This design was run with modified .lib files in place of the original ASAP7 PDK's. Gate delays, capacitances and power were changed (see the excerpt below), so these are not the results of the original ASAP7. The PDK's .lef, .gds and wire RC files are unchanged.

===== config.mk =====
export PLATFORM = asap7
export DESIGN_NAME = latch_bank_write_arbiter
export DESIGN_NICKNAME = d
export VERILOG_FILES = /design/src/rtl/latch_bank_write_arbiter.sv
export SDC_FILE = /design/constraint.sdc
export NUM_CORES = 1
export LEC_CHECK = 0
export ABC_AREA = 1
export BUFFER_PORTS_ARGS = -buffer_cell BUFx2_ASAP7_75t_R
export CORE_MARGIN = 1
export CORE_UTILIZATION = 45
export CORNER = WC
export DETAILED_ROUTE_END_ITERATION = 7
export MAX_ROUTING_LAYER = M5
export PLACE_DENSITY = 0.76
export SKIP_LAST_GASP = 1
export SYNTH_ARGS = -nofsm -noshare
export SYNTH_HDL_FRONTEND = slang
export SYNTH_SLANG_ARGS = --single-unit
export WC_NLDM_LIB_FILES = /design/modified/asap7sc7p5t_AO_RVT_SS_nldm_211120.lib /design/modified/asap7sc7p5t_INVBUF_RVT_SS_nldm_220122.lib /design/modified/asap7sc7p5t_OA_RVT_SS_nldm_211120.lib /design/modified/asap7sc7p5t_SIMPLE_RVT_SS_nldm_211120.lib /design/modified/asap7sc7p5t_SEQ_RVT_SS_nldm_220123.lib

===== constraint.sdc =====
# times in ps, capacitances in fF
create_clock -name clk -period 213 [get_ports clk]
set_input_delay 0 -clock clk [delete_from_list [all_inputs] [get_ports clk]]
set_output_delay 0 -clock clk [all_outputs]
set_load 1 [all_outputs]

===== src/rtl/latch_bank_write_arbiter.sv =====
// Round-robin write arbiter for a shared latch-based register bank.
// Each write is driven as setup -> enable window -> hold so latch D is stable around the enable.
module latch_bank_write_arbiter #(
    parameter int WIDTH       = 8,
    parameter int DEPTH       = 4,
    parameter int AW          = 2,
    parameter int OPEN_CYCLES = 1
) (
    input  logic             clk,
    input  logic             reset,
    input  logic             req0,
    input  logic [AW-1:0]    addr0,
    input  logic [WIDTH-1:0] wdata0,
    output logic             ack0,
    input  logic             req1,
    input  logic [AW-1:0]    addr1,
    input  logic [WIDTH-1:0] wdata1,
    output logic             ack1,
    output logic [DEPTH-1:0] lat_en,
    output logic [WIDTH-1:0] lat_d,
    output logic             busy,
    output logic             grant_id
);

    localparam int CW = (OPEN_CYCLES > 1) ? $clog2(OPEN_CYCLES) : 1;

    typedef enum logic [2:0] {
        S_IDLE,
        S_SETUP,
        S_OPEN,
        S_HOLD,
        S_DONE
    } state_t;

    state_t            state_q, state_d;
    logic [CW-1:0]     cnt_q, cnt_d;
    logic              ptr_q, ptr_d;
    logic [AW-1:0]     addr_q, addr_d;
    logic [DEPTH-1:0]  lat_en_q, lat_en_d;
    logic [WIDTH-1:0]  lat_d_q, lat_d_d;
    logic              ack0_q, ack0_d;
    logic              ack1_q, ack1_d;
    logic              busy_q, busy_d;
    logic              grant_id_q, grant_id_d;
    logic              win;

    always_comb begin
        state_d    = state_q;
        cnt_d      = cnt_q;
        ptr_d      = ptr_q;
        addr_d     = addr_q;
        lat_d_d    = lat_d_q;
        grant_id_d = grant_id_q;
        win        = 1'b0;

        case (state_q)
            S_IDLE: begin
                if (req0 || req1) begin
                    win        = (req0 && req1) ? ptr_q : req1;
                    grant_id_d = win;
                    ptr_d      = ~win;
                    addr_d     = win ? addr1 : addr0;
                    // lat_d doubles as the captured write data; it only moves on this edge
                    lat_d_d    = win ? wdata1 : wdata0;
                    state_d    = S_SETUP;
                end
            end
            S_SETUP: begin
                cnt_d   = '0;
                state_d = S_OPEN;
            end
            S_OPEN: begin
                if (cnt_q == CW'(OPEN_CYCLES - 1)) state_d = S_HOLD;
                else                               cnt_d   = cnt_q + CW'(1);
            end
            S_HOLD:  state_d = S_DONE;
            S_DONE:  state_d = S_IDLE;
            default: state_d = S_IDLE;
        endcase

        // Outputs are registered, so they are decoded from the state being entered.
        // Out-of-range addresses simply match no enable bit.
        lat_en_d = '0;
        if (state_d == S_OPEN) begin
            for (int i = 0; i < DEPTH; i++) lat_en_d[i] = (addr_d == AW'(i));
        end
        busy_d = (state_d != S_IDLE);
        ack0_d = (state_d == S_DONE) && !grant_id_d;
        ack1_d = (state_d == S_DONE) &&  grant_id_d;
    end

    always_ff @(posedge clk) begin
        if (reset) begin
            state_q    <= S_IDLE;
            cnt_q      <= '0;
            ptr_q      <= 1'b0;
            addr_q     <= '0;
            lat_en_q   <= '0;
            lat_d_q    <= '0;
            ack0_q     <= 1'b0;
            ack1_q     <= 1'b0;
            busy_q     <= 1'b0;
            grant_id_q <= 1'b0;
        end else begin
            state_q    <= state_d;
            cnt_q      <= cnt_d;
            ptr_q      <= ptr_d;
            addr_q     <= addr_d;
            lat_en_q   <= lat_en_d;
            lat_d_q    <= lat_d_d;
            ack0_q     <= ack0_d;
            ack1_q     <= ack1_d;
            busy_q     <= busy_d;
            grant_id_q <= grant_id_d;
        end
    end

    assign lat_en   = lat_en_q;
    assign lat_d    = lat_d_q;
    assign ack0     = ack0_q;
    assign ack1     = ack1_q;
    assign busy     = busy_q;
    assign grant_id = grant_id_q;

endmodule


===== asap7_excerpts/config.mk =====
# From asap7/config.mk (excerpt)
# The design's config.mk overrides what is set with ?=.
export DONT_USE_CELLS          = *x1p*_ASAP7* *xp*_ASAP7*
export DONT_USE_CELLS          += SDF* ICG*
export IO_PLACER_H             ?= M4
export IO_PLACER_V             ?= M5
export MIN_ROUTING_LAYER       ?= M2
export MIN_CLK_ROUTING_LAYER   ?= M4
export MAX_ROUTING_LAYER       ?= M7

===== asap7_excerpts/tech.lef =====
# From asap7/lef/asap7_tech_1x_201209.lef (excerpt)
LAYER M1
  TYPE ROUTING ;
  DIRECTION VERTICAL ;
  PITCH 0.036 ;
  WIDTH 0.018 ;
END M1
LAYER M2
  TYPE ROUTING ;
  DIRECTION HORIZONTAL ;
  WIDTH 0.018 ;
  PITCH 0.045 0.036 ;
END M2
LAYER M3
  TYPE ROUTING ;
  DIRECTION VERTICAL ;
  PITCH 0.036 ;
  WIDTH 0.018 ;
END M3
LAYER M4
  TYPE ROUTING ;
  DIRECTION HORIZONTAL ;
  PITCH 0.048 ;
  WIDTH 0.024 ;
END M4
LAYER M5
  TYPE ROUTING ;
  DIRECTION VERTICAL ;
  PITCH 0.048 ;
  WIDTH 0.024 ;
END M5
LAYER M6
  TYPE ROUTING ;
  DIRECTION HORIZONTAL ;
  PITCH 0.064 ;
  WIDTH 0.032 ;
END M6
LAYER M7
  TYPE ROUTING ;
  DIRECTION VERTICAL ;
  PITCH 0.064 ;
  WIDTH 0.032 ;
  TYPE ROUTING ;
  DIRECTION VERTICAL ;
END M7
# From asap7/lef/asap7sc7p5t_28_R_1x_220121a.lef (excerpt)
SITE asap7sc7p5t
  CLASS CORE ;
  SIZE 0.054 BY 0.270 ;
END asap7sc7p5t

===== asap7_excerpts/setRC.tcl =====
# From asap7/setRC.tcl (excerpt)
# kohm/um and fF/um, for estimates until the routed wires are extracted.
set_layer_rc -layer M2 -resistance 4.62311E-02 -capacitance 1.84542E-01
set_layer_rc -layer M3 -resistance 3.63251E-02 -capacitance 1.53955E-01
set_layer_rc -layer M4 -resistance 2.03083E-02 -capacitance 1.89434E-01
set_layer_rc -layer M5 -resistance 1.93005E-02 -capacitance 1.71593E-01
set_layer_rc -layer M6 -resistance 1.18619E-02 -capacitance 1.76146E-01
set_layer_rc -layer M7 -resistance 1.25311E-02 -capacitance 1.47030E-01
set_wire_rc -signal -resistance 3.23151E-02 -capacitance 1.73323E-01
set_wire_rc -clock -resistance 5.13971E-02 -capacitance 1.44549E-01

===== asap7_excerpts/modified/cells.lib =====
/* modified .lib (not the original values) */
/* Excerpt of the modified library that the flow read. Cells: for some kinds of gate, the type with
   the most total area after synthesis of the first run. Some cells of the worst setup path after
   synthesis of the first run are included. Delay tables are given for some arcs of that path, cut
   to the rows and columns near its slews and loads. Further tables are examples, with their first
   few index points only. Units and nominal conditions, the same in each file, are given once. Other
   cells, attributes and tables are omitted. */
/* /design/modified/asap7sc7p5t_AO_RVT_SS_nldm_211120.lib (modified) */
library (asap7sc7p5t_AO_RVT_SS_nldm_211120) {
  delay_model : table_lookup;
  capacitive_load_unit (1,ff);
  leakage_power_unit : "1pW";
  time_unit : "1ps";
  voltage_unit : "1V";
  input_threshold_pct_fall : 50;
  input_threshold_pct_rise : 50;
  nom_voltage : 0.63;
  output_threshold_pct_fall : 50;
  output_threshold_pct_rise : 50;
  slew_lower_threshold_pct_fall : 10;
  slew_lower_threshold_pct_rise : 10;
  slew_upper_threshold_pct_fall : 90;
  slew_upper_threshold_pct_rise : 90;
  lu_table_template (delay_template_7x7_x1) {
    variable_1 : input_net_transition;
    variable_2 : total_output_net_capacitance;
  }
  cell (AO21x1_ASAP7_75t_R) {
    area : 0.08748;
    leakage_power () {
      value : 2058.29;
    }
    pin (Y) {
      direction : output;
      function : "(A1 * A2) + (B)";
      max_capacitance : 46.08;
    }
    pin (A1) {
      direction : input;
      capacitance : 0.540231;
      rise_capacitance : 0.540231;
      fall_capacitance : 0.532413;
    }
    pin (A2) {
      direction : input;
      capacitance : 0.554665;
      rise_capacitance : 0.554415;
      fall_capacitance : 0.554665;
    }
    pin (B) {
      direction : input;
      capacitance : 0.555598;
      rise_capacitance : 0.551608;
      fall_capacitance : 0.555598;
    }
  }
  cell (AOI21x1_ASAP7_75t_R) {
    area : 0.11664;
    pin (Y) {
      direction : output;
      function : "(!A1 * !B) + (!A2 * !B)";
      max_capacitance : 23.04;
      timing () {
        related_pin : "A1";
        timing_sense : negative_unate;
        timing_type : combinational;
        cell_rise (delay_template_7x7_x1) {
          index_1 ("10, 20");
          index_2 ("2.88, 5.76, 11.52");
          values ( \
            "21.1604, 34.1997, 60.1229", \
            "22.9216, 36.0377, 62.0003" \
          );
        }
      }
    }
    pin (A1) {
      direction : input;
      capacitance : 1.08092;
      rise_capacitance : 1.07185;
      fall_capacitance : 1.08092;
    }
    pin (A2) {
      direction : input;
      capacitance : 0.92962;
      rise_capacitance : 0.92962;
      fall_capacitance : 0.927258;
    }
    pin (B) {
      direction : input;
      capacitance : 1.11967;
      rise_capacitance : 1.11967;
      fall_capacitance : 1.11745;
    }
  }
}
/* /design/modified/asap7sc7p5t_INVBUF_RVT_SS_nldm_220122.lib (modified) */
library (asap7sc7p5t_INVBUF_RVT_SS_nldm_211120) {
  lu_table_template (delay_template_7x7_x1) {
    variable_1 : input_net_transition;
    variable_2 : total_output_net_capacitance;
  }
  cell (BUFx12f_ASAP7_75t_R) {
    area : 0.26244;
    leakage_power () {
      value : 9844.4;
    }
    pin (Y) {
      direction : output;
      function : "A";
      max_capacitance : 368.64;
    }
    pin (A) {
      direction : input;
      capacitance : 1.9147;
      rise_capacitance : 1.9147;
      fall_capacitance : 1.91384;
    }
  }
  cell (BUFx6f_ASAP7_75t_R) {
    area : 0.1458;
    pin (Y) {
      direction : output;
      function : "A";
      max_capacitance : 184.32;
      timing () {
        related_pin : "A";
        timing_sense : positive_unate;
        timing_type : combinational;
        cell_fall (delay_template_7x7_x1) {
          index_1 ("20, 40, 80");
          index_2 ("2.88, 5.76, 11.52");
          values ( \
            "21.8942, 24.4663, 28.757", \
            "27.1235, 29.7131, 33.9813", \
            "34.8237, 37.6081, 42.1309" \
          );
        }
      }
    }
    pin (A) {
      direction : input;
      capacitance : 0.984931;
      rise_capacitance : 0.984931;
      fall_capacitance : 0.983858;
    }
  }
  cell (INVx1_ASAP7_75t_R) {
    area : 0.04374;
    leakage_power () {
      value : 693.015;
    }
    pin (Y) {
      direction : output;
      function : "!A";
      max_capacitance : 46.08;
    }
    pin (A) {
      direction : input;
      capacitance : 0.682944;
      rise_capacitance : 0.682944;
      fall_capacitance : 0.682172;
    }
  }
  cell (INVx2_ASAP7_75t_R) {
    area : 0.05832;
    pin (Y) {
      direction : output;
      function : "!A";
      max_capacitance : 92.16;
      timing () {
        related_pin : "A";
        timing_sense : negative_unate;
        timing_type : combinational;
        cell_fall (delay_template_7x7_x1) {
          index_1 ("40, 80");
          index_2 ("2.88, 5.76, 11.52");
          values ( \
            "16.4395, 22.6873, 32.781", \
            "22.4862, 31.1807, 43.8062" \
          );
        }
      }
    }
    pin (A) {
      direction : input;
      capacitance : 1.30904;
      rise_capacitance : 1.30904;
      fall_capacitance : 1.30703;
    }
  }
}
/* /design/modified/asap7sc7p5t_OA_RVT_SS_nldm_211120.lib (modified) */
library (asap7sc7p5t_OA_RVT_SS_nldm_211120) {
  lu_table_template (delay_template_7x7_x1) {
    variable_1 : input_net_transition;
    variable_2 : total_output_net_capacitance;
  }
  cell (OA21x2_ASAP7_75t_R) {
    area : 0.10206;
    leakage_power () {
      value : 3144.56;
    }
    pin (Y) {
      direction : output;
      function : "(A1 * B) + (A2 * B)";
      max_capacitance : 92.16;
      timing () {
        related_pin : "A1";
        timing_sense : positive_unate;
        timing_type : combinational;
        cell_rise (delay_template_7x7_x1) {
          index_1 ("5, 10");
          index_2 ("1.44, 2.88");
          values ( \
            "29.5934, 35.2795", \
            "31.0938, 36.7878" \
          );
        }
      }
    }
    pin (A1) {
      direction : input;
      capacitance : 0.492485;
      rise_capacitance : 0.487998;
      fall_capacitance : 0.492485;
    }
    pin (A2) {
      direction : input;
      capacitance : 0.521207;
      rise_capacitance : 0.521207;
      fall_capacitance : 0.520459;
    }
    pin (B) {
      direction : input;
      capacitance : 0.510344;
      rise_capacitance : 0.510344;
      fall_capacitance : 0.504525;
    }
  }
}
/* /design/modified/asap7sc7p5t_SIMPLE_RVT_SS_nldm_211120.lib (modified) */
library (asap7sc7p5t_SIMPLE_RVT_SS_nldm_211120) {
  lu_table_template (delay_template_7x7_x1) {
    variable_1 : input_net_transition;
    variable_2 : total_output_net_capacitance;
  }
  power_lut_template (power_template_7x7_x1) {
    variable_1 : input_transition_time;
    variable_2 : total_output_net_capacitance;
  }
  cell (AND2x2_ASAP7_75t_R) {
    area : 0.08748;
    leakage_power () {
      value : 2416.55;
    }
    pin (Y) {
      direction : output;
      function : "(A * B)";
      max_capacitance : 92.16;
      timing () {
        related_pin : "A";
        timing_sense : positive_unate;
        timing_type : combinational;
        cell_rise (delay_template_7x7_x1) {
          index_1 ("5, 10");
          index_2 ("1.44, 2.88");
          values ( \
            "19.2655, 23.1284", \
            "20.2363, 24.0974" \
          );
        }
      }
      internal_power () {
        related_pin : "B";
        rise_power (power_template_7x7_x1) {
          index_1 ("5, 10, 20");
          index_2 ("1.44, 2.88, 5.76");
          values ( \
            "0.133294, 0.139102, 0.14426", \
            "0.131664, 0.137087, 0.142386", \
            "0.128255, 0.133278, 0.138281" \
          );
        }
      }
    }
    pin (A) {
      direction : input;
      capacitance : 0.519095;
      rise_capacitance : 0.519095;
      fall_capacitance : 0.507099;
    }
    pin (B) {
      direction : input;
      capacitance : 0.56885;
      rise_capacitance : 0.56827;
      fall_capacitance : 0.56885;
    }
  }
  cell (NAND2x1_ASAP7_75t_R) {
    area : 0.08748;
    leakage_power () {
      value : 1060.7;
    }
    pin (Y) {
      direction : output;
      function : "(!A) + (!B)";
      max_capacitance : 46.08;
      internal_power () {
        related_pin : "B";
        rise_power (power_template_7x7_x1) {
          index_1 ("5, 10");
          index_2 ("0.72, 1.44");
          values ( \
            "0.236896, 0.244306", \
            "0.227167, 0.236445" \
          );
        }
      }
    }
    pin (A) {
      direction : input;
      capacitance : 0.989642;
      rise_capacitance : 0.989642;
      fall_capacitance : 0.954889;
    }
    pin (B) {
      direction : input;
      capacitance : 0.989155;
      rise_capacitance : 0.989057;
      fall_capacitance : 0.989155;
    }
  }
  cell (NAND3x2_ASAP7_75t_R) {
    area : 0.2916;
    pin (Y) {
      direction : output;
      function : "(!A) + (!B) + (!C)";
      max_capacitance : 92.16;
      timing () {
        related_pin : "C";
        timing_sense : negative_unate;
        timing_type : combinational;
        cell_rise (delay_template_7x7_x1) {
          index_1 ("10, 20");
          index_2 ("1.44, 2.88, 5.76");
          values ( \
            "14.3825, 17.5717, 23.7328", \
            "16.6176, 19.8534, 25.9536" \
          );
        }
      }
    }
    pin (A) {
      direction : input;
      capacitance : 2.63995;
      rise_capacitance : 2.63668;
      fall_capacitance : 2.63995;
    }
    pin (B) {
      direction : input;
      capacitance : 2.57792;
      rise_capacitance : 2.57792;
      fall_capacitance : 2.48487;
    }
    pin (C) {
      direction : input;
      capacitance : 2.36071;
      rise_capacitance : 2.36071;
      fall_capacitance : 2.25078;
    }
  }
  cell (NOR2x2_ASAP7_75t_R) {
    area : 0.1458;
    leakage_power () {
      value : 2191.1;
    }
    pin (Y) {
      direction : output;
      function : "(!A * !B)";
      max_capacitance : 92.16;
      timing () {
        related_pin : "B";
        timing_sense : negative_unate;
        timing_type : combinational;
        cell_fall (delay_template_7x7_x1) {
          index_1 ("10, 20, 40");
          index_2 ("1.44, 2.88, 5.76");
          values ( \
            "8.64842, 11.3332, 16.518", \
            "11.2398, 13.9855, 19.1204", \
            "14.9501, 18.7132, 24.5514" \
          );
        }
      }
    }
    pin (A) {
      direction : input;
      capacitance : 1.79203;
      rise_capacitance : 1.74095;
      fall_capacitance : 1.79203;
    }
    pin (B) {
      direction : input;
      capacitance : 1.90795;
      rise_capacitance : 1.90795;
      fall_capacitance : 1.90545;
    }
  }
}
/* /design/modified/asap7sc7p5t_SEQ_RVT_SS_nldm_220123.lib (modified) */
library (asap7sc7p5t_SEQ_RVT_SS_nldm_220123) {
  lu_table_template (delay_template_7x7) {
    variable_1 : input_net_transition;
    variable_2 : total_output_net_capacitance;
  }
  power_lut_template (passive_power_template_7x1) {
    variable_1 : input_transition_time;
  }
  cell (DFFHQNx1_ASAP7_75t_R) {
    area : 0.2916;
    leakage_power () {
      value : 4596.43;
    }
    pin (QN) {
      direction : output;
      function : "IQN";
      max_capacitance : 46.08;
      timing () {
        related_pin : "CLK";
        timing_sense : non_unate;
        timing_type : rising_edge;
        cell_fall (delay_template_7x7) {
          index_1 ("5, 10");
          index_2 ("0.72, 1.44");
          values ( \
            "46.8814, 52.531", \
            "48.1142, 53.7609" \
          );
        }
      }
    }
    pin (CLK) {
      direction : input;
      capacitance : 0.442172;
      rise_capacitance : 0.442101;
      fall_capacitance : 0.442172;
      internal_power () {
        when : "(!D * !QN)";
        fall_power (passive_power_template_7x1) {
          index_1 ("5, 10");
          values ( \
            "0.464841, 0.462675" \
          );
        }
      }
    }
    pin (D) {
      direction : input;
      capacitance : 0.519479;
      rise_capacitance : 0.519479;
      fall_capacitance : 0.51347;
    }
    ff (IQN,IQNN) {
      clocked_on : "CLK";
      next_state : "!D";
    }
  }
}

Results with the modified .lib:
Word-level counts from Yosys, hierarchy flattened
Index checks and enable logic that the tools add are counted.
{"block": "totals", "in_bits": 24, "register_bits": 23, "latch_bits": 0, "mem_bits_ro": 0, "output_inout_bits": 16, "ram_bits": 0, "memories": 0, "elab_cells": 44}
{"block": "classes", "div_mod_pow": 0, "order_cmp": 0, "reduce_logical": 11, "bitwise": 2, "multipliers": 0, "n_addsub": 1, "n_eq_ne": 8, "n_shift": 0, "n_mux": 12}
{"op": "3-bit one-hot mux with 4 select lines", "count": 1}
{"op": "3-bit by 2-bit == test with 1-bit output (second input constant)", "count": 3}
{"op": "8-bit 2-to-1 mux", "count": 1}
{"op": "2-bit 2-to-1 mux", "count": 3}
{"op": "3-bit 2-to-1 mux", "count": 2}
{"op": "2-bit == test (second input constant)", "count": 2}
{"op": "1-bit 2-to-1 mux", "count": 4}
{"op": "3-bit by 1-bit == test with 1-bit output (second input constant)", "count": 1}
{"op": "3-bit == test (second input constant)", "count": 1}
{"op": "1-bit logical AND", "count": 3}
{"op": "3-bit logical NOT", "count": 1}
{"op": "3-bit nonzero test", "count": 1}
{"op": "2-bit by 1-bit == test with 1-bit output (second input constant)", "count": 1}
{"op": "2-bit logical NOT", "count": 1}
{"op": "1-bit inverter", "count": 2}
{"op": "1-bit one-hot mux with 2 select lines", "count": 1}
{"op": "2-bit AND reduction", "count": 1}
{"op": "2-bit nonzero test", "count": 1}
{"op": "2-bit OR reduction", "count": 1}
{"op": "1-bit adder (second input constant)", "count": 1}
{"op": "1-bit logical NOT", "count": 1}
{"op": "1-bit logical OR", "count": 1}

Depth between registers and ports, before layout
Gate-level depths: netlist of the first run.
{"block": "depth", "word_depth": 6, "mapped_depth": 8, "ltp_nobuf": 7}

Worst setup path after synthesis of the first run
No wires, ideal clock.
{"block": "synth_path", "path_kind": "flip-flop to flip-flop", "startpoint": "register state_q[1]", "endpoint": "register lat_en_q[1] (netlist: lat_en[1])", "setup_ps": 18.8, "t_required_ps": 194.2, "slack_ps": 3.9, "t_arrival_ps": 190.3, "path_stages_with_launch": 8, "path_buffers": 2, "period_less_slack_ps": 209.1, "cell_sequence": "DFFHQNx1 -> BUFx6f -> NAND3x2 -> NOR2x2 -> BUFx12f -> AOI21x1 -> INVx2 -> NOR2x2"}
{"block": "synth_between", "elab_chain_len": 5, "elab_cells_between_ends": 12, "cone_classes": "eq/ne (5); mux (4); bitwise (1); reduce/logical (2)"}
{"item": "start: declaration", "line": "35", "source": "state_t state_q, state_d;"}
{"item": "start signal: assignment", "line": "105", "source": "state_q <= state_d;"}
{"item": "3-bit by 2-bit == test with 1-bit output, or another cell as far along", "line": "56", "source": "case (state_q)"}
{"item": "3-bit one-hot mux with 4 select lines", "line": "56"}
{"item": "3-bit by 2-bit == test with 1-bit output", "line": "84", "source": "if (state_d == S_OPEN) begin"}
{"item": "1-bit inverter (no line)"}
{"item": "2-bit OR reduction (no line)"}
{"item": "end signal: assignment", "line": "109", "source": "lat_en_q <= lat_en_d;"}
{"item": "end: declaration", "line": "39", "source": "logic [DEPTH-1:0] lat_en_q, lat_en_d;"}
Several ways; a longest one is shown, not always the timed one.
A chain may end at the register's enable or synchronous reset.

Worst setup path after layout of the first run
{"block": "layout_path", "startpoint": "register state_q[0]", "endpoint": "register lat_d_q[0] (netlist: lat_d[0])"}
{"block": "layout_between", "elab_chain_len": 2}
{"item": "3-bit logical NOT", "line": "56"}
{"item": "2-bit AND reduction (no line)"}
{"item": "end signal: assignment", "line": "110", "source": "lat_d_q <= lat_d_d;"}
{"item": "end: declaration", "line": "40", "source": "logic [WIDTH-1:0] lat_d_q, lat_d_d;"}
Every way passes these cells.

The excerpt's cells in the synthesized netlist of the first run
{"cell_type": "DFFHQNx1", "count": 22, "total_area_um2": 6.415}
{"cell_type": "NAND2x1", "count": 27, "total_area_um2": 2.362}
{"cell_type": "AND2x2", "count": 12, "total_area_um2": 1.050}
{"cell_type": "INVx1", "count": 24, "total_area_um2": 1.050}
{"cell_type": "OA21x2", "count": 9, "total_area_um2": 0.919}
{"cell_type": "AO21x1", "count": 9, "total_area_um2": 0.787}
{"cell_type": "NOR2x2", "count": 4, "total_area_um2": 0.583}
{"cell_type": "BUFx12f", "count": 2, "total_area_um2": 0.525}
{"cell_type": "BUFx6f", "count": 3, "total_area_um2": 0.437}
{"cell_type": "NAND3x2", "count": 1, "total_area_um2": 0.292}
{"cell_type": "AOI21x1", "count": 1, "total_area_um2": 0.117}
{"cell_type": "INVx2", "count": 1, "total_area_um2": 0.058}
{"cell_type": "types not in the excerpt (9)", "count": 23, "total_area_um2": 2.712}
{"cell_type": "total", "count": 138, "total_area_um2": 17.306}

Worst setup path after synthesis of the first run, arc by arc
No wires, ideal clock.
{"block": "synth_path_start", "path_kind": "flip-flop to flip-flop", "launch_clock_arrival_ps": 0.0}
{"cell_type": "DFFHQNx1", "arc": "CLK to QN", "edges": "rise to fall", "input_slew_ps": 0.0, "fanout": 1, "load_fF": 0.98, "cell_delay_ps": 47.7, "t_out_ps": 47.7}
{"cell_type": "BUFx6f", "arc": "A to Y", "edges": "fall to fall", "input_slew_ps": 23.2, "fanout": 5, "load_fF": 5.73, "cell_delay_ps": 25.3, "t_out_ps": 73.0}
{"cell_type": "NAND3x2", "arc": "C to Y", "edges": "fall to rise", "input_slew_ps": 13.0, "fanout": 2, "load_fF": 2.59, "cell_delay_ps": 17.6, "t_out_ps": 90.6}
{"cell_type": "NOR2x2", "arc": "B to Y", "edges": "rise to fall", "input_slew_ps": 24.4, "fanout": 3, "load_fF": 4.77, "cell_delay_ps": 18.5, "t_out_ps": 109.1}
{"cell_type": "BUFx12f", "arc": "A to Y", "edges": "fall to fall", "input_slew_ps": 23.6, "fanout": 10, "load_fF": 8.20, "cell_delay_ps": 24.1, "t_out_ps": 133.2}
{"cell_type": "AOI21x1", "arc": "A1 to Y", "edges": "fall to rise", "input_slew_ps": 11.5, "fanout": 4, "load_fF": 4.06, "cell_delay_ps": 26.8, "t_out_ps": 160.0}
{"cell_type": "INVx2", "arc": "A to Y", "edges": "rise to fall", "input_slew_ps": 48.0, "fanout": 2, "load_fF": 3.58, "cell_delay_ps": 19.3, "t_out_ps": 179.3}
{"cell_type": "NOR2x2", "arc": "A to Y", "edges": "fall to rise", "input_slew_ps": 20.5, "fanout": 1, "load_fF": 0.52, "cell_delay_ps": 11.0, "t_out_ps": 190.3}
{"block": "synth_capture", "t_arrival_ps": 190.3, "t_required_ps": 194.2, "slack_ps": 3.9}

Results with the modified .lib:
==> flow_metrics.tcl, run 1 <==
set metrics [dict create \
    total_switching_power_mw 0.08034 \
    power_frac_clock 0.202 \
    synth-seq-cells 22 \
    vias_in_the_first_global_route 1270 \
    grt_max_degree 16 \
    critical_path.slowest_cell "DFFHQNx1" \
    drtPass1Iterations 2 \
    synth_nets 162 \
    post_synth_instance_area_sq_um 17.31 \
    cp_cell_instances "NAND3x2, NOR2x2, BUFx12f, NAND2x1, AO21x1, AND2x2" \
    number_of_h_tree_levels 1 \
    clkSlewWorstSetupHoldPaths_ps 47 \
    max_freq_ghz 4.761 \
    fin_area_sq_um 24.54 \
    port_buffers 39 \
    worst_hold_path_type "input pin to flip-flop" \
    post-dp-hpwl_um 231.8 \
    placed_area_sq_um 21.18 \
    timing.max_cap.violations 0 \
    relSlewSlack 0.8469 \
    crit_share_post_route 0.9861 \
    timing.critical_path.required_ps 252 \
    detail_route.drc_violations 0 \
    hold_depth 5 \
    synth_cells 138 \
    top_level_ports 40 \
    floorplan.die.height_um 8.201 \
    switching_share 0.2898 \
    vias 1322 \
    ys_seq_area_frac 0.3707 \
    nNetsFinal 240 \
    per_cell_routed_wire_length_um 1.247 \
    timing.hold.worst_endpoint "addr_q[0]$_SDFF_PP0_" \
    clock_sink_count 22 \
    core.rowCount 22 \
    final_max_slew_viol_count 0 \
    drt-vias-per-instance 5.104 \
    wire_length_of_the_first_global_routing_pass_um 516 \
    p_per_area_nw_per_um2 11300 \
    coreArea_sq_um 36.57 \
    overflow 0 \
    synth_area_per_inst_sq_um 0.1254 \
    clockBufferDepth 2 \
    path_max_fanout 8 \
    clock-skew-final_ps 6.438 \
    reg2regPathDepth 6 \
    timing.final.crit_period_ps 210.0 \
    tritoncts "built" \
    grt_use_total 0.07793 \
    synthesis.yosys.warnings 1 \
    critical-path-max-stage-delay_ps 71 \
    layout-area-overhead-vs-synth_pct 41.79 \
    fillers 175 \
    gp_congestion 0.5343 \
    reg2reg_to "lat_d[0]$_SDFFE_PP0P_" \
    ff2ff_setup_slack_ps 3 \
    floorplan.die_area_sq_um 67.26 \
    crit_path_start_kind "flip-flop" \
    power.sequential.fraction 0.422 \
    clkLatencyLatePin_ps 53 \
    layout_common_cells "67 x BUFx2, 24 x INVx1, 24 x NAND2x1" \
    peakVddDrop_v 0.004072 \
    drt_iter0_drc 6 \
    p_leak_nw 304.6 \
    combinationalPowerShare 0.376 \
    fin_tns_setup_ps 0 \
    timing.final.setup_violations 0 \
    worst_pin_slew_ps 49.00 \
    finalHoldViolations 0 \
    layout-drive-gt1-share 0.5488 \
    antenna-diode-count 0 \
    worst-setup-path-type "flip-flop to flip-flop" \
    kind_of_capture_point_of_the_worst_setup_path "flip-flop" \
    critical_path_data_arrival_time_ps 249 \
    ant_nets 0 \
    hold_start "addr0[0]" \
    status "complete, no violations" \
    start_util 0.4733 \
    power_report.internal_total_mw 0.1966 \
    rr_startpoint "state_q[0]$_SDFF_PP0_" \
    synth.lib_cells_used.distinct 21 \
    path_buf_inv 1 \
    die_width_um 8.201 \
    ctsRootBufferMaster "BUFx2" \
    layout.cells.most_common "BUFx2" \
    family_with_the_most_delay_on_the_worst_path "simple AND/OR/NAND/NOR gates" \
    totalWireLength_um 323 \
    rsz_0062_raised_after_global_routing "yes" \
    cts_buffers 3 \
]
-- kinds of logic (layout without fill, tap and decap cells) --
| group | count (synthesis) | in the layout | synth area share |
|---|---|---|---|
| compound gates | 19 | 19 | 0.1053 |
| flops | 22 | 22 | 0.3707 |
| simple gates | 64 | 64 | 0.3875 |
| buf+inv | 33 | 110 | 0.1365 |
-- worst max path at each step --
stage / start / end / slack [ps] / cells past startpoint
after detailed placement: ptr_q$_SDFFE_PP0P_ / lat_en[3]$_SDFF_PP0_ / 4 / 7
after CTS: ptr_q$_SDFFE_PP0P_ / lat_d[3]$_SDFFE_PP0P_ / 3 / 6
after global routing: ptr_q$_SDFFE_PP0P_ / lat_d[7]$_SDFFE_PP0P_ / -3 / 7
after global placement: ptr_q$_SDFFE_PP0P_ / lat_en[3]$_SDFF_PP0_ / 9 / 7
after floorplan: state_q[1]$_SDFF_PP0_ / lat_en[1]$_SDFF_PP0_ / 4 / 7
final: state_q[0]$_SDFF_PP0_ / lat_d[0]$_SDFFE_PP0P_ / 3 / 6
-- power groups by stage --
stage / Sequential, mW / Combinational, mW / Clock (mW)
2_1_floorplan: 0.120 / 0.0747 / 0
3_3_place_gp: 0.121 / 0.0865 / 0
3_5_place_dp: 0.121 / 0.0875 / 0
4_1_cts: 0.117 / 0.0939 / 0.0573
5_1_grt: 0.117 / 0.109 / 0.0592
6_report: 0.117 / 0.104 / 0.0559
-- cell type report --
| cell class | instances | area, sq um | area share |
|---|---|---|---|
| clock buffer | 4 | 0.4811 | 0.01961 |
| tap | 44 | 1.283 | 0.05229 |
| multi-input combinational | 83 | 8.704 | 0.3547 |
| inverter | 26 | 1.210 | 0.04932 |
| sequential | 22 | 6.415 | 0.2614 |
| timing repair buffer | 80 | 6.444 | 0.2626 |
-- timing repair --
action	CTS	global route
hold endpoints to repair	17	1
pin swaps	0	5
hold buffers	24	1
setup endpoints to repair	8	10
cloned	0	1
setup buffers	1	5
resized for setup	0	8
-- registers in the layout, summed over array words and instances, names as in the netlist --
| signal | cells |
|---|---|
| ack0 | 1 |
| ack1 | 1 |
| addr_q | 2 |
| busy | 1 |
| grant_id | 1 |
| lat_d | 8 |
| lat_en | 4 |
| ptr_q | 1 |
| state_q | 3 |
-- cell usage after synthesis, drive strengths merged --
cell	count	area share
NAND2	29	0.15
INV	26	0.070
DFFHQN	22	0.37
AND2	12	0.061
AO21	9	0.045
NOR2	9	0.059
OA21	9	0.053
NAND3	8	0.082
BUF	7	0.067
AND3	4	0.020
AND4	2	0.013
AOI21	1	0.0067
-- routing by layer --
metal  wire (um)  GRT usage
M5            23    0.03415
M2           115     0.1147
M6             0          -
M4            19    0.01904
M7             0          -
M3           164     0.1244
-- through the flow --
| stage | setup slack, ps | hold WS (ps) | power, mW | utilization | instances |
|---|---|---|---|---|---|
| finish | 2.969 | 1.409 | 0.2773 | 0.6711 | 259 |
| global route | -2.567 | 0.1772 | 0.2856 | 0.6711 | 259 |
| CTS | 2.549 | 0.3627 | 0.2680 | 0.6427 | 252 |
| detailed placement | 4.080 | 17.59 | 0.2087 | 0.5793 | 223 |
| global placement | 9.174 | 17.46 | 0.2076 | 0.5793 | 223 |
| floorplan | 3.895 | -3.266 | 0.1949 | - | 138 |
-- worst reg2reg max path: stages, from the launching register on --
cell and delay [ps]:
DFFHQNx1 71, NAND3x2 24, NOR2x2 24, BUFx12f 27
NAND2x1 15, AO21x1 17, AND2x2 19
Note: power is estimated with default switching activity, not from simulation.
==> run 2, diff against run 1 <==
--- a/config.mk
+++ b/config.mk
@@ -8,11 +8,11 @@
 export ABC_AREA = 1
 export BUFFER_PORTS_ARGS = -buffer_cell BUFx2_ASAP7_75t_R
 export CORE_MARGIN = 1
-export CORE_UTILIZATION = 45
+export CORE_UTILIZATION = 25
 export CORNER = WC
 export DETAILED_ROUTE_END_ITERATION = 7
 export MAX_ROUTING_LAYER = M5
-export PLACE_DENSITY = 0.76
+export PLACE_DENSITY = 0.5
 export SKIP_LAST_GASP = 1
 export SYNTH_ARGS = -nofsm -noshare
 export SYNTH_HDL_FRONTEND = slang
Results with the modified .lib:
==> run 2 against run 1 <==
Effect of this change: sequential cell count stayed put; clock skew down 1.5 ps; register-to-register slack improved by 4 ps; combinational power fell by 4%; design area increased by 2.7%; total power is 1.1% lower; die area up 58%; largest cell class unchanged; largest power group unchanged; critical path depth unchanged; clock power is 2% higher; utilization down 29 points.
==> flow_metrics.tcl, run 2 (synthesis gave the netlist of run 1 again) <==
set metrics [dict create \
    status "complete, no violations" \
    clkLatencyLatePin_ps 53 \
    clkSlewWorstSetupHoldPaths_ps 48 \
    grt_use_total 0.04962 \
    antenna-diode-count 0 \
    post-dp-hpwl_um 251.4 \
    drtPass1Iterations 3 \
    power_report.internal_total_mw 0.1945 \
    die_width_um 10.32 \
    vias_in_the_first_global_route 1267 \
    layout.cells.most_common "BUFx2" \
    instances_no_fill 281 \
    postLayoutCoreUtil 0.3767 \
    start_util 0.2586 \
    switching_share 0.2891 \
    critical_path.slowest_cell "DFFHQNx1" \
    path_buf_inv 2 \
    p_leak_nw 307.0 \
    wire_length_of_the_first_global_routing_pass_um 535 \
    drt_iter0_drc 2 \
    layout-area-overhead-vs-synth_pct 45.67 \
    placedCellCount 239 \
    fin_tns_setup_ps 0 \
    relSlewSlack 0.8511 \
    cts_buffers 3 \
    drt-vias-per-instance 4.527 \
    max_freq_ghz 4.846 \
    core.rowCount 30 \
    cp_cell_instances "NAND3x2, NOR2x2, BUFx6f, AOI21x1, INVx2, NOR2x2" \
    timing.final.setup_violations 0 \
    ant_nets 0 \
    port_buffers 39 \
    finalHoldViolations 0 \
    layout_common_cells "75 x BUFx2, 27 x NAND2x1, 24 x INVx1" \
    total_switching_power_mw 0.07923 \
    gp_congestion 0.5073 \
    vias 1272 \
    crit_path_start_kind "flip-flop" \
    coreArea_sq_um 66.92 \
    worst_pin_slew_ps 47.64 \
    ctsRootBufferMaster "BUFx2" \
    largest_register_ff_count 8 \
    path_max_fanout 7 \
    timing.hold.worst_endpoint "addr_q[0]$_SDFF_PP0_" \
    nNetsFinal 246 \
    reg2reg_to "lat_en[0]$_SDFF_PP0_" \
    detail_route.drc_violations 0 \
    p_per_area_nw_per_um2 10870 \
    overflow 0 \
    critical-path-max-stage-delay_ps 71 \
    rr_startpoint "state_q[2]$_SDFF_PP0_" \
    timing.max_cap.violations 0 \
    timing.critical_path.required_ps 257 \
    ff2ff_setup_slack_ps 7 \
    clock-skew-final_ps 4.901 \
    reg2regPathDepth 6 \
    family_with_the_most_delay_on_the_worst_path "flip-flops" \
    combinationalPowerShare 0.365 \
    worst_path_most_repeated_cell "NOR2x2" \
    worst_hold_path_type "input pin to flip-flop" \
    floorplan.die.height_um 10.32 \
    number_of_h_tree_levels 1 \
    critical_path_data_arrival_time_ps 250 \
    timing.final.crit_period_ps 206.3 \
    per_cell_routed_wire_length_um 1.153 \
    clock_sink_count 22 \
    layout-drive-gt1-share 0.5475 \
    totalWireLength_um 324 \
    kind_of_capture_point_of_the_worst_setup_path "flip-flop" \
    clockBufferDepth 2 \
    worst-setup-path-type "flip-flop to flip-flop" \
    final_max_slew_viol_count 0 \
    grt_max_degree 14 \
    hold_depth 4 \
    tritoncts "built" \
    floorplan.die_area_sq_um 106.5 \
    peakVddDrop_v 0.002315 \
    crit_share_post_route 0.9687 \
    top_level_ports 40 \
    hold_start "req1" \
    power.sequential.fraction 0.427 \
    power_frac_clock 0.208 \
]
==> run 2: through the flow <==
stage               cell area [sq um]  hold WS [ps]  total power, mW  setup WS [ps]
floorplan                       17.31        -3.266           0.1949          3.895
global placement                21.77         18.91           0.2102          5.606
detailed placement              21.77         19.01           0.2100          5.367
CTS                             24.22       0.08921           0.2699          4.303
global route                    25.21        0.1733           0.2833        -0.2461
finish                          25.21         1.848           0.2741          6.658
==> run 2: repair_timing <==
| item | in CTS | in global routing |
|---|---|---|
| setup buffers | 0 | 5 |
| hold buffers | 27 | 6 |
| hold endpoints to repair | 16 | 6 |
| endpoints found under the setup margin | 0 | 4 |
| resized for setup | 0 | 1 |
==> run 2: power groups by stage <==
stage,clock [mW],combinational (mW),sequential [mW]
global placement,0,0.0890,0.121
finish,0.0570,0.100,0.117
CTS,0.0579,0.0950,0.117
floorplan,0,0.0747,0.120
detailed placement,0,0.0888,0.121
global route,0.0605,0.105,0.117
==> run 2: layout make-up <==
type,count,area [sq um]
inverter,26,1.210
multi-input combinational,83,8.529
sequential,22,6.415
tap,60,1.750
timing repair buffer,86,6.823
clock buffer,4,0.4811
fill,334,41.71
==> run 2: tightest hold or removal path: cells and delay by family <==
kind	cells	cell delay, ps
buf+inv	1	28
simple gates	3	46
==> run 2: worst max-delay path by stage <==
stage | from | slack (ps) | to | cells after the start
floorplan | state_q[1]$_SDFF_PP0_ | 4 | lat_en[1]$_SDFF_PP0_ | 7
global placement | state_q[2]$_SDFF_PP0_ | 6 | lat_en[1]$_SDFF_PP0_ | 6
detailed placement | state_q[0]$_SDFF_PP0_ | 5 | lat_en[0]$_SDFF_PP0_ | 6
CTS | ptr_q$_SDFFE_PP0P_ | 4 | lat_en[0]$_SDFF_PP0_ | 7
global route | state_q[2]$_SDFF_PP0_ | -0.2 | lat_en[0]$_SDFF_PP0_ | 6
finish | state_q[2]$_SDFF_PP0_ | 7 | lat_en[0]$_SDFF_PP0_ | 6
==> run 2: routing by layer <==
layer,share of wire,global-route usage,wire (um),vias up
M5,0.074,0.02765,24,0
M1,-,-,-,580
M2,0.41,0.07979,134,622
M6,0,-,0,0
M7,0,-,0,-
M4,0.052,0.01198,17,24
M3,0.46,0.06885,148,46
==> run 3, diff against run 2 <==
--- a/config.mk
+++ b/config.mk
@@ -7,6 +7,7 @@
 export LEC_CHECK = 0
 export ABC_AREA = 1
 export BUFFER_PORTS_ARGS = -buffer_cell BUFx2_ASAP7_75t_R
+export CORE_ASPECT_RATIO = 0.7
 export CORE_MARGIN = 1
 export CORE_UTILIZATION = 25
 export CORNER = WC
Results with the modified .lib:
==> run 3 against run 2 <==
Effect of this change: maximum frequency increased by 1.4%; combinational power about the same; via count decreased by 2.8%; design area decreased by 1.6%; non-clock buffer count decreased by 2; final cell count decreased by 4.3%; utilization decreased by 0.49 points; hold slack got worse by 0.057 ps; die area increased by 0.50%; worst setup slack improved by 2.9 ps.
==> flow_metrics.tcl, run 3 (synthesis gave the netlist of run 1 again) <==
set metrics [dict create \
    per_cell_routed_wire_length_um 1.264 \
    number_of_h_tree_levels 1 \
    grt_max_degree 14 \
    core.rowCount 25 \
    critical_path_data_arrival_time_ps 244 \
    max_freq_ghz 4.916 \
    vias_in_the_first_global_route 1243 \
    use_m3 0.07262 \
    timing.final.setup_violations 0 \
    clkLatencyLatePin_ps 54 \
    wire_length_of_the_first_global_routing_pass_um 565 \
    floorplan.die.height_um 8.961 \
    reg2regPathDepth 6 \
    design_power_total_mw 0.2739 \
    tritoncts "built" \
    cts_buffers 3 \
    rr_startpoint "state_q[1]$_SDFF_PP0_" \
    clkSlewWorstSetupHoldPaths_ps 48 \
    p_per_area_nw_per_um2 11050 \
    crit_share_post_route 0.9551 \
    antenna-diode-count 0 \
    ctsRootBufferMaster "BUFx2" \
    wl_m4_um 19 \
    placed_area_sq_um 21.53 \
    timing.critical_path.required_ps 254 \
    top_level_ports 40 \
    die_width_um 11.94 \
    gr-usage-m2 0.09781 \
    detail_route.wirelength.m2_um 157 \
    drt_iter0_drc 23 \
    layout_common_cells "74 x BUFx2, 26 x NAND2x1, 24 x INVx1" \
    overflow 0 \
    nNetsFinal 244 \
    port_buffers 39 \
    ant_nets 0 \
    largest_register_ff_count 8 \
    crit_path_start_kind "flip-flop" \
    vias 1237 \
    ff2ff_setup_slack_ps 10 \
    start_util 0.2594 \
    drtPass1Iterations 3 \
    timing.hold.worst_endpoint "lat_d[2]$_SDFFE_PP0P_" \
    fin_tns_setup_ps 0 \
    timing.final.crit_period_ps 203.4 \
    m4_usage 0.01692 \
    layout-area-overhead-vs-synth_pct 43.31 \
    postLayoutCoreUtil 0.3718 \
    coreArea_sq_um 66.70 \
    relSlewSlack 0.8446 \
    detail_route.drc_violations 0 \
    layout-drive-gt1-share 0.5525 \
    totalWireLength_um 340 \
    kind_of_capture_point_of_the_worst_setup_path "flip-flop" \
    finalHoldViolations 0 \
    p_leak_nw 300.8 \
    worst-setup-path-type "flip-flop to flip-flop" \
    worst_pin_slew_ps 49.74 \
    gp_congestion 0.5189 \
    m3WireLength_um 137 \
    worst_hold_path_type "input pin to flip-flop" \
    peakVddDrop_v 0.003143 \
    floorplan.die_area_sq_um 107.0 \
    path_max_fanout 12 \
    hold_start "wdata1[2]" \
    status "complete, no violations" \
    reg2reg_to "lat_en[2]$_SDFF_PP0_" \
    timing.max_cap.violations 0 \
    post-dp-hpwl_um 257.9 \
    final_max_slew_viol_count 0 \
    drt-vias-per-instance 4.599 \
    clock_sink_count 22 \
    global_route.peak_usage_layer "M2" \
    grt_use_total 0.05523 \
    clock-skew-final_ps 4.622 \
    layout.cells.most_common "BUFx2" \
    clockBufferDepth 2 \
    rsz_0062_raised_after_global_routing "yes" \
    worst_hold_slack_ps 1.791 \
    fin_area_sq_um 24.80 \
    hold_depth 4 \
]
## run 3: routing by layer
metal	share of wire	up-vias
M1	-	575
M4	0.056	25
M7	0	-
M3	0.40	52
M6	0	0
M5	0.074	0
M2	0.46	585
## run 3: repair_timing
item | 4_1_cts | 5_1_grt
gates resized for setup | 0 | 5
hold buffers | 32 | 0
endpoints found under the setup margin | 0 | 5
setup buffers | 0 | 2
endpoints found under the hold margin | 17 | 0
## run 3: how the worst max path moves through the flow
| stage | start | end |
|---|---|---|
| after floorplan | state_q[1]$_SDFF_PP0_ | lat_en[1]$_SDFF_PP0_ |
| after global placement | ptr_q$_SDFFE_PP0P_ | lat_en[2]$_SDFF_PP0_ |
| after detailed placement | ptr_q$_SDFFE_PP0P_ | lat_en[3]$_SDFF_PP0_ |
| after CTS | ptr_q$_SDFFE_PP0P_ | lat_en[3]$_SDFF_PP0_ |
| after global routing | state_q[1]$_SDFF_PP0_ | ack1$_SDFF_PP0_ |
| final | state_q[1]$_SDFF_PP0_ | lat_en[2]$_SDFF_PP0_ |
## run 3: area by class of cell
class,instances,area (sq um)
fillers,352,41.90
well taps,50,1.458
multi-input cells,83,8.719
repair buffers,84,6.517
inverters,26,1.210
clock buffers,4,0.4811
flip-flops and latches,22,6.415
## run 3: critical path, cell delays in order, from the launching register on
cell	delay, ps
DFFHQNx1	71
NAND3x2	24
NOR2x2	17
BUFx6f	28
NAND3x1	18
NAND3x1	17
NOR2x1	12
## run 3: stage by stage
stage	std cells	setup WS, ps
after CTS	267	2.847
after floorplan	138	3.895
final	269	9.571
after detailed placement	231	8.369
after global routing	269	-0.07777
after global placement	231	8.385
## run 3: report_power, final
| group | switching (mW) | leakage (nW) | internal [mW] | total [mW] |
|---|---|---|---|---|
| Sequential | 0.00457 | 88.0 | 0.112 | 0.117 |
| Clock | 0.0314 | 7.38 | 0.0265 | 0.0579 |
| Combinational | 0.0447 | 205 | 0.0541 | 0.0990 |
| Total | 0.0807 | 301 | 0.193 | 0.274 |
